File: config.mk
export PLATFORM = asap7
export DESIGN_NAME = i_cache_refill
export DESIGN_NICKNAME = d
export VERILOG_FILES = /design/src/rtl/i_cache_refill.sv
export SDC_FILE = /design/constraint.sdc
export NUM_CORES = 1
export LEC_CHECK = 0
export BUFFER_PORTS_ARGS = -buffer_cell BUFx4_ASAP7_75t_R
export CAP_MARGIN = 20
export CORE_MARGIN = 1
export CORE_UTILIZATION = 30
export CORNER = BC
export DETAILED_ROUTE_END_ITERATION = 10
export SLEW_MARGIN = 25
export SYNTH_ARGS = -nofsm -noshare
export SYNTH_HDL_FRONTEND = slang
export SYNTH_SLANG_ARGS = --single-unit
File: constraint.sdc
# times in ps, capacitances in fF
create_clock -name clk -period 260 [get_ports clk]
set_input_delay 52 -clock clk [delete_from_list [all_inputs] [get_ports clk]]
set_output_delay 52 -clock clk [all_outputs]
set_load 0.5 [all_outputs]
File: src/rtl/i_cache_refill.sv
// Instruction-cache miss handler: de-duplicates up to two line misses, bursts each line from memory,
// and writes the assembled line to the cache. Optional counters under I_CACHE_REFILL_PERF_EN.
`ifndef ADDR_WIDTH
`define ADDR_WIDTH 32
`endif

module i_cache_refill #(
   parameter int LINE_SIZE = 2
) (
   input  logic                        clk,
   input  logic                        reset,
   input  logic [1:0]                  miss_valid,
   input  logic [`ADDR_WIDTH-1:0]      miss_addr [2],
   input  logic                        flush,
   output logic                        mem_req_valid,
   input  logic                        mem_req_ready,
   output logic [`ADDR_WIDTH-1:0]      mem_req_addr,
   input  logic                        mem_resp_valid,
   input  logic [31:0]                 mem_resp_data,
   output logic [`ADDR_WIDTH-1:0]      fetch_addr,
   output logic                        fetch_addr_valid,
   output logic [32*LINE_SIZE-1:0]     fetched_data,
   output logic                        busy,
   output logic [1:0]                  state_dbg
`ifdef I_CACHE_REFILL_PERF_EN
   ,
   output logic [31:0]                 perf_refills,
   output logic [31:0]                 perf_dedup,
   output logic [31:0]                 perf_stall_cycles
`endif
);

   // Request handshake: mem_req_addr is held stable while mem_req_valid is high;
   // a transfer happens on the rising edge where mem_req_valid && mem_req_ready.
   localparam int AW  = `ADDR_WIDTH;
   localparam int OFF = 2 + $clog2(LINE_SIZE);
   localparam int CW  = (LINE_SIZE > 1) ? $clog2(LINE_SIZE) : 1;
   localparam logic [CW-1:0] LAST_BEAT = CW'(LINE_SIZE - 1);

   typedef enum logic [1:0] {IDLE, REQ, COLLECT, WRITE} state_t;

   state_t                          state_q, state_d;
   logic [1:0]                      slot_v_q, slot_v_d;
   logic [1:0][AW-1:0]              slot_a_q, slot_a_d;
   logic [CW-1:0]                   cnt_q, cnt_d;
   logic                            drop_q, drop_d;
   logic [LINE_SIZE-1:0][31:0]      line_q, line_d;
   logic [32*LINE_SIZE-1:0]         fdata_q, fdata_d;
   logic [AW-1:0]                   faddr_q, faddr_d;
   logic [AW-1:0]                   a0, a1;

   assign a0 = {miss_addr[0][AW-1:OFF], {OFF{1'b0}}};
   assign a1 = {miss_addr[1][AW-1:OFF], {OFF{1'b0}}};

   always_ff @(posedge clk or negedge reset) begin
      if (!reset) begin
         state_q  <= IDLE;
         slot_v_q <= '0;
         slot_a_q <= '0;
         cnt_q    <= '0;
         drop_q   <= 1'b0;
         line_q   <= '0;
         fdata_q  <= '0;
         faddr_q  <= '0;
      end else begin
         state_q  <= state_d;
         slot_v_q <= slot_v_d;
         slot_a_q <= slot_a_d;
         cnt_q    <= cnt_d;
         drop_q   <= drop_d;
         line_q   <= line_d;
         fdata_q  <= fdata_d;
         faddr_q  <= faddr_d;
      end
   end

   always_comb begin
      state_d          = state_q;
      slot_v_d         = slot_v_q;
      slot_a_d         = slot_a_q;
      cnt_d            = cnt_q;
      drop_d           = drop_q;
      line_d           = line_q;
      fdata_d          = fdata_q;
      faddr_d          = faddr_q;
      mem_req_valid    = 1'b0;
      mem_req_addr     = '0;
      fetch_addr_valid = 1'b0;
      case (state_q)
         IDLE: begin
            if (!flush && (|miss_valid)) begin
               state_d     = REQ;
               drop_d      = 1'b0;
               cnt_d       = '0;
               slot_v_d[0] = 1'b1;
               slot_a_d[1] = a1;
               if (miss_valid[0]) begin
                  slot_a_d[0] = a0;
                  slot_v_d[1] = miss_valid[1] && (a1 != a0);
               end else begin
                  slot_a_d[0] = a1;
                  slot_v_d[1] = 1'b0;
               end
            end
         end
         REQ: begin
            mem_req_valid = 1'b1;
            mem_req_addr  = slot_a_q[0];
            if (mem_req_ready) begin
               state_d = COLLECT;
               cnt_d   = '0;
               drop_d  = flush;
               if (flush) slot_v_d[1] = 1'b0;
            end else if (flush) begin
               state_d  = IDLE;
               slot_v_d = '0;
            end
         end
         COLLECT: begin
            if (flush) begin
               drop_d      = 1'b1;
               slot_v_d[1] = 1'b0;
            end
            if (mem_resp_valid) begin
               for (int k = 0; k < LINE_SIZE; k++) begin
                  if (cnt_q == CW'(k)) line_d[k] = mem_resp_data;
               end
               if (cnt_q == LAST_BEAT) begin
                  cnt_d = '0;
                  // A flush on the final beat abandons the line just like an earlier one.
                  if (drop_q || flush) begin
                     state_d  = IDLE;
                     slot_v_d = '0;
                     drop_d   = 1'b0;
                  end else begin
                     state_d = WRITE;
                     fdata_d = line_d;
                     faddr_d = slot_a_q[0];
                  end
               end else begin
                  cnt_d = cnt_q + 1'b1;
               end
            end
         end
         WRITE: begin
            fetch_addr_valid = 1'b1;
            if (flush) begin
               state_d  = IDLE;
               slot_v_d = '0;
            end else if (slot_v_q[1]) begin
               state_d     = REQ;
               slot_a_d[0] = slot_a_q[1];
               slot_v_d[1] = 1'b0;
            end else begin
               state_d     = IDLE;
               slot_v_d[0] = 1'b0;
            end
         end
         default: state_d = IDLE;
      endcase
   end

   assign fetch_addr   = faddr_q;
   assign fetched_data = fdata_q;
   assign busy         = (state_q != IDLE);
   assign state_dbg    = state_q;

`ifdef I_CACHE_REFILL_PERF_EN
   logic [31:0] refills_q, dedup_q, stall_q;

   always_ff @(posedge clk or negedge reset) begin
      if (!reset) begin
         refills_q <= '0;
         dedup_q   <= '0;
         stall_q   <= '0;
      end else begin
         if (state_q == WRITE && refills_q != '1) refills_q <= refills_q + 1'b1;
         if (state_q == IDLE && !flush && miss_valid == 2'b11 && a0 == a1 && dedup_q != '1)
            dedup_q <= dedup_q + 1'b1;
         if ((state_q == REQ || state_q == COLLECT) && stall_q != '1) stall_q <= stall_q + 1'b1;
      end
   end

   assign perf_refills      = refills_q;
   assign perf_dedup        = dedup_q;
   assign perf_stall_cycles = stall_q;
`endif

endmodule

==> flow_metrics.tcl, run 1 <==
set metrics [dict create \
    status "completed" \
    p_per_area_nw_per_um2 31400 \
    synthCells 947 \
    comb_power_share 0.407 \
    vias_per_cell 6.43 \
    synth-seq-area-share 0.523 \
    area_growth_pct 30.8 \
    synthesis.area_um2 136 \
    use_m2 0.174 \
    overflow 0 \
    fillers 2227 \
    synth_area_leader_cell "DFFASRHQNx1" \
    grt_usage 0.0737 \
    finalHoldViolCount 0 \
    p_leak_nw 92.2 \
    timing.fmax_mhz 4050 \
    grt_pass1_vias 8963 \
    post-route-min-period_ps 247 \
    start_kind "flop" \
    rsz0062_at_grt "false" \
    htreeDepth 4 \
    fp-row-count 78 \
    antennaDiodeCount 0 \
    vias 9773 \
    cts_tree "done" \
    drtAntennaViolNets 0 \
    drtPass1Iterations 4 \
    dieArea_um2 543 \
    routed_wl_um 3250 \
    switchingPower_w 0.00173 \
    drive_above_1_share 0.342 \
    first_iter_violations 194 \
    die_w_um 23.3 \
    gr-usage-m3 0.134 \
    synth_async_sr_flop_share 1.00 \
    p_int_w 0.00386 \
    synth.distinct_cells 31 \
    synth_top_cell_area_share 0.523 \
    clock-root-buffer "BUFx8" \
    yosysMostFrequentCell "DFFASRHQNx1" \
    cts_buffer_depth 2 \
    worstSetupPathType "reg2out" \
    io_buffers 223 \
    initial_core_util 0.304 \
    tns_ps 0 \
    peakVddDrop_v 0.0108 \
    period_share 0.950 \
    cap_violations 0 \
    pwr-share-clk 0.215 \
    finalClockSkew_ps 12.1 \
    slew_headroom 0.661 \
    synth_area_per_cell_um2 0.144 \
    grt_max_degree 59 \
    synthTopCellsByArea "DFFASRHQNx1, AO21x1, NAND2x1, OA21x2, INVx1" \
    setup-violations-final 0 \
    worst_pin_slew_ps 109 \
    insertion_delay_ps 68 \
    wl_per_cell_um 2.14 \
    power_frac_seq 0.378 \
    io_pins 236 \
    total_power_w 0.00558 \
    use_m4 0.0281 \
    place.gp.congestion 0.556 \
    seqCellArea_um2 71.3 \
    multi_input_area_um2 53.5 \
    slew_viol_final 0 \
    ys_ff_latch 188 \
    hpwlAfterDp_um 2440 \
    drc_errors 0 \
    endpoint_kind "primary output" \
    worstPathMaxFanout 33 \
    synth_flop_cell "DFFASRHQNx1" \
    min_path_type "in2reg" \
    core_um2 448 \
    grt_busiest_layer "M2" \
    ys.warnings.count 1 \
    die-height_um 23.3 \
    final_nets 1454 \
    grt_pass1_wl_um 4950 \
    synth_commonest_cells "DFFASRHQNx1, AO21x1, INVx1, NAND2x1, NOR2x1" \
    arrival_ps 195 \
    cts_sinks 188 \
    cts_inserted_buffers 17 \
    swShare 0.309 \
    cp_data_required_time_ps 208 \
    cts.clk_slew.worst_paths_ps 11 \
]
[what timing repair did]
action / in CTS / in global routing
endpoints found under the hold margin: 7 / 4
setup buffers: 2 / 3
cloned: 0 / 0
endpoints found under the setup margin: 32 / 31
resized for setup: 4 / 0
hold buffers: 1 / 4
[power groups by stage]
stage | Sequential, W | Clock (W) | Combinational (W)
floorplan | 0.00211 | 0 | 0.00146
global placement | 0.00215 | 0 | 0.00224
detailed placement | 0.00215 | 0 | 0.00224
CTS | 0.00212 | 0.00121 | 0.00227
global route | 0.00214 | 0.00125 | 0.00239
finish | 0.00211 | 0.00120 | 0.00227
[flip-flops by register name, summed over array words and instances, names as in the netlist]
register      flops
fetched_data     64
slot_a_q         58
line_q           32
fetch_addr       29
state_dbg         2
cnt_q             1
drop_q            1
slot_v_q          1
[final cells by class]
cell class                 instances  share of cell area
timing repair buffer             263               0.151
inverter                         130              0.0321
multi-input combinational        557               0.300
tie                              194              0.0477
clock buffer                      23              0.0355
sequential                       188               0.400
tap                              156              0.0256
clock inverter                     9             0.00729
[through the flow]
step	util	instance area, um2	setup slack [ps]	std cells	hold WS [ps]
6_report	0.397	178	12.9	1520	3.90
5_1_grt	0.397	178	6.16	1520	0.0797
4_1_cts	0.396	177	3.47	1513	4.73
3_5_place_dp	0.378	170	32.8	1478	47.5
3_3_place_gp	0.378	170	32.4	1478	47.3
2_1_floorplan	-	145	63.4	1139	35.1
[layout by cell type (no fill, tap or decap), types with 9 or more instances in the layout]
master / synthesis / routed
OA211x2: 30 / 30
BUFx16f: 0 / 16
BUFx3: 14 / 22
NOR2x1: 64 / 64
AND3x1: 62 / 61
AO21x2: 10 / 10
BUFx4: 0 / 223
XOR2x2: 29 / 29
NAND2x1: 93 / 93
BUFx6f: 3 / 13
TIEHIx1: 1 / 188
AO21x1: 148 / 148
DFFASRHQNx1: 188 / 188
AND2x2: 33 / 33
INVx1: 128 / 128
OR4x1: 9 / 9
OA21x2: 63 / 63
[worst paths after layout]
kind	start	end	slack, ps	cells past startpoint
worst max-delay path	state_dbg[1]	mem_req_addr[19]	13	3
worst min-delay path	mem_resp_data[27]	line_q[27]	4	2
worst max register to register	state_dbg[1]	fetch_addr[21]	31	6
worst min register to register	slot_a_q[22]	fetch_addr[22]	37	2
max in group asynchronous	reset	line_q[18]	178	3
min in group asynchronous	reset	slot_a_q[48]	9	2
[critical path, cell delays in order, from the launching register on]
cell and delay (ps):
DFFASRHQNx1 48, BUFx6f 26, AND3x1 25, BUFx4 18
[kinds of logic after synthesis]
logic type             after synthesis  synth area share
AO/OA/AOI/OAI                      259             0.183
buffers and inverters              200            0.0835
other                                2          0.000643
XOR/XNOR                            29            0.0342
flip-flops                         188             0.523
AND/OR/NAND/NOR                    269             0.175
[routing by layer]
layer	vias to the layer above	wire (um)
M1	3649	-
M2	5423	1320
M3	573	1460
M4	128	299
M5	0	172
M6	0	0
M7	-	0
(Power assumes the default switching activity.)
==> run 2: changes to the inputs <==
--- a/config.mk
+++ b/config.mk
@@ -7,3 +7,4 @@
 export LEC_CHECK = 0
-export BUFFER_PORTS_ARGS = -buffer_cell BUFx4_ASAP7_75t_R
+export ABC_CLOCK_PERIOD_IN_PS = 260
+export BUFFER_PORTS_ARGS = -buffer_cell BUFx2_ASAP7_75t_R
 export CAP_MARGIN = 20
==> constraint.sdc (replaced) <==
# times in ps, capacitances in fF
create_clock -name clk -period 260 [get_ports clk]
set_input_delay 65 -clock clk [delete_from_list [all_inputs] [get_ports clk]]
set_output_delay 65 -clock clk [all_outputs]
set_load 0.5 [all_outputs]
==> flow_metrics.tcl, run 2 (synthesis results as in run 1) <==
set metrics [dict create \
    insertion_delay_ps 63 \
    die_w_um 23.3 \
    place_ws_ps 23.4 \
    gr-usage-m3 0.132 \
    die-height_um 23.3 \
    cts_inserted_buffers 17 \
    drtAntennaViolNets 0 \
    cap_violations 0 \
    worst_pin_slew_ps 216 \
    start_kind "flop" \
    cts.clk_slew.worst_paths_ps 12 \
    p_per_area_nw_per_um2 30700 \
    clock-root-buffer "BUFx8" \
    io_buffers 223 \
    area_growth_pct 25.7 \
    drive_above_1_share 0.339 \
    min_path_type "in2reg" \
    slew_viol_final 0 \
    worstPathMaxFanout 32 \
    fp-row-count 78 \
    drc_errors 0 \
    vias 9750 \
    dieArea_um2 543 \
    period_share 0.954 \
    final_nets 1448 \
    cts_tree "done" \
    ctsHoldBuffers 0 \
    place.gp.congestion 0.564 \
    initial_core_util 0.304 \
    grt_usage 0.0727 \
    post-route-min-period_ps 248 \
    grt_max_degree 59 \
    vias_per_cell 6.44 \
    cts_buffer_depth 2 \
    peakVddDrop_v 0.0106 \
    antennaDiodeCount 0 \
    arrival_ps 183 \
    grt_pass1_vias 8828 \
    grt_pass1_wl_um 4900 \
    layout_common_cells "BUFx2, DFFASRHQNx1, TIEHIx1" \
    endpoint_kind "primary output" \
    slew_headroom 0.326 \
    cts_sinks 188 \
    htreeDepth 4 \
    p_leak_nw 84.4 \
    rsz0062_at_grt "false" \
    finalClockSkew_ps 6.78 \
    first_iter_violations 247 \
    timing.fmax_mhz 4030 \
    fillers 2207 \
    timing.final.ws_setup_ps 12.0 \
    final_common_cell "BUFx2" \
    worstSetupPathType "reg2out" \
    setup-violations-final 0 \
    largest_reg_flops 64 \
    hpwlAfterDp_um 2390 \
    status "completed" \
    routed_wl_um 3230 \
    io_pins 236 \
    finalHoldViolCount 0 \
    core_um2 448 \
    grt_busiest_layer "M2" \
    overflow 0 \
    drtPass1Iterations 4 \
    wl_per_cell_um 2.13 \
    use_m2 0.173 \
    cp_data_required_time_ps 195 \
    use_m4 0.0309 \
    tns_ps 0 \
]
-- run 2: worst max-delay path, stage by stage (launching register included) --
cell and delay [ps]:
DFFASRHQNx1 43, INVx1 11, BUFx6f 22, AND2x2 25
BUFx2 16
-- run 2: what timing repair did --
| item | 4_1_cts | 5_1_grt |
|---|---|---|
| pin swaps | 0 | 0 |
| resized for setup | 1 | 2 |
| setup buffers | 1 | 0 |
| setup endpoints to repair | 19 | 2 |
-- run 2: cell type report --
cell class | count | area [um2] | area share
clock buffers | 18 | 5.38 | 0.0314
clock inverters | 13 | 2.36 | 0.0138
inverters | 130 | 5.72 | 0.0334
multi-input cells | 557 | 53.5 | 0.312
flip-flops and latches | 188 | 71.3 | 0.416
well taps | 156 | 4.55 | 0.0266
tie cells | 194 | 8.49 | 0.0496
repair buffers | 257 | 20.0 | 0.117
-- run 2: worst paths after layout --
| check | depth (start not counted) | slack, ps | to | from |
|---|---|---|---|---|
| setup / recovery | 4 | 12 | mem_req_valid | state_dbg[0] |
| min in group asynchronous | 1 | 32 | cnt_q | reset |
| max in group asynchronous | 2 | 126 | line_q[16] | reset |
| hold / removal | 2 | 18 | line_q[22] | mem_resp_data[22] |
| setup reg to reg | 7 | 32 | fetched_data[37] | state_dbg[1] |
| hold reg to reg | 2 | 44 | fetch_addr[20] | slot_a_q[20] |
-- run 2: report_power, final --
group,internal [W],switching (W)
combinational,0.00108,0.000947
clock,0.000630,0.000495
sequential,0.00182,0.000296
-- run 2: metrics by stage --
step           cell area (um2)  hold WS [ps]  power (W)  utilization  std cells
2_1_floorplan              145          46.7    0.00357            -       1139
3_3_place_gp               163          47.6    0.00415        0.364       1481
3_5_place_dp               163          47.6    0.00416        0.364       1481
4_1_cts                    171          12.5    0.00530        0.382       1513
5_1_grt                    171          12.8    0.00547        0.382       1513
6_report                   171          17.5    0.00526        0.382       1513
-- run 2: per-layer routing --
metal,vias up,share of wire,wire length [um]
M6,0,0,0
M4,133,0.10,329
M1,3636,-,-
M3,567,0.45,1460
M7,-,0,0
M5,0,0.043,139
M2,5414,0.40,1290
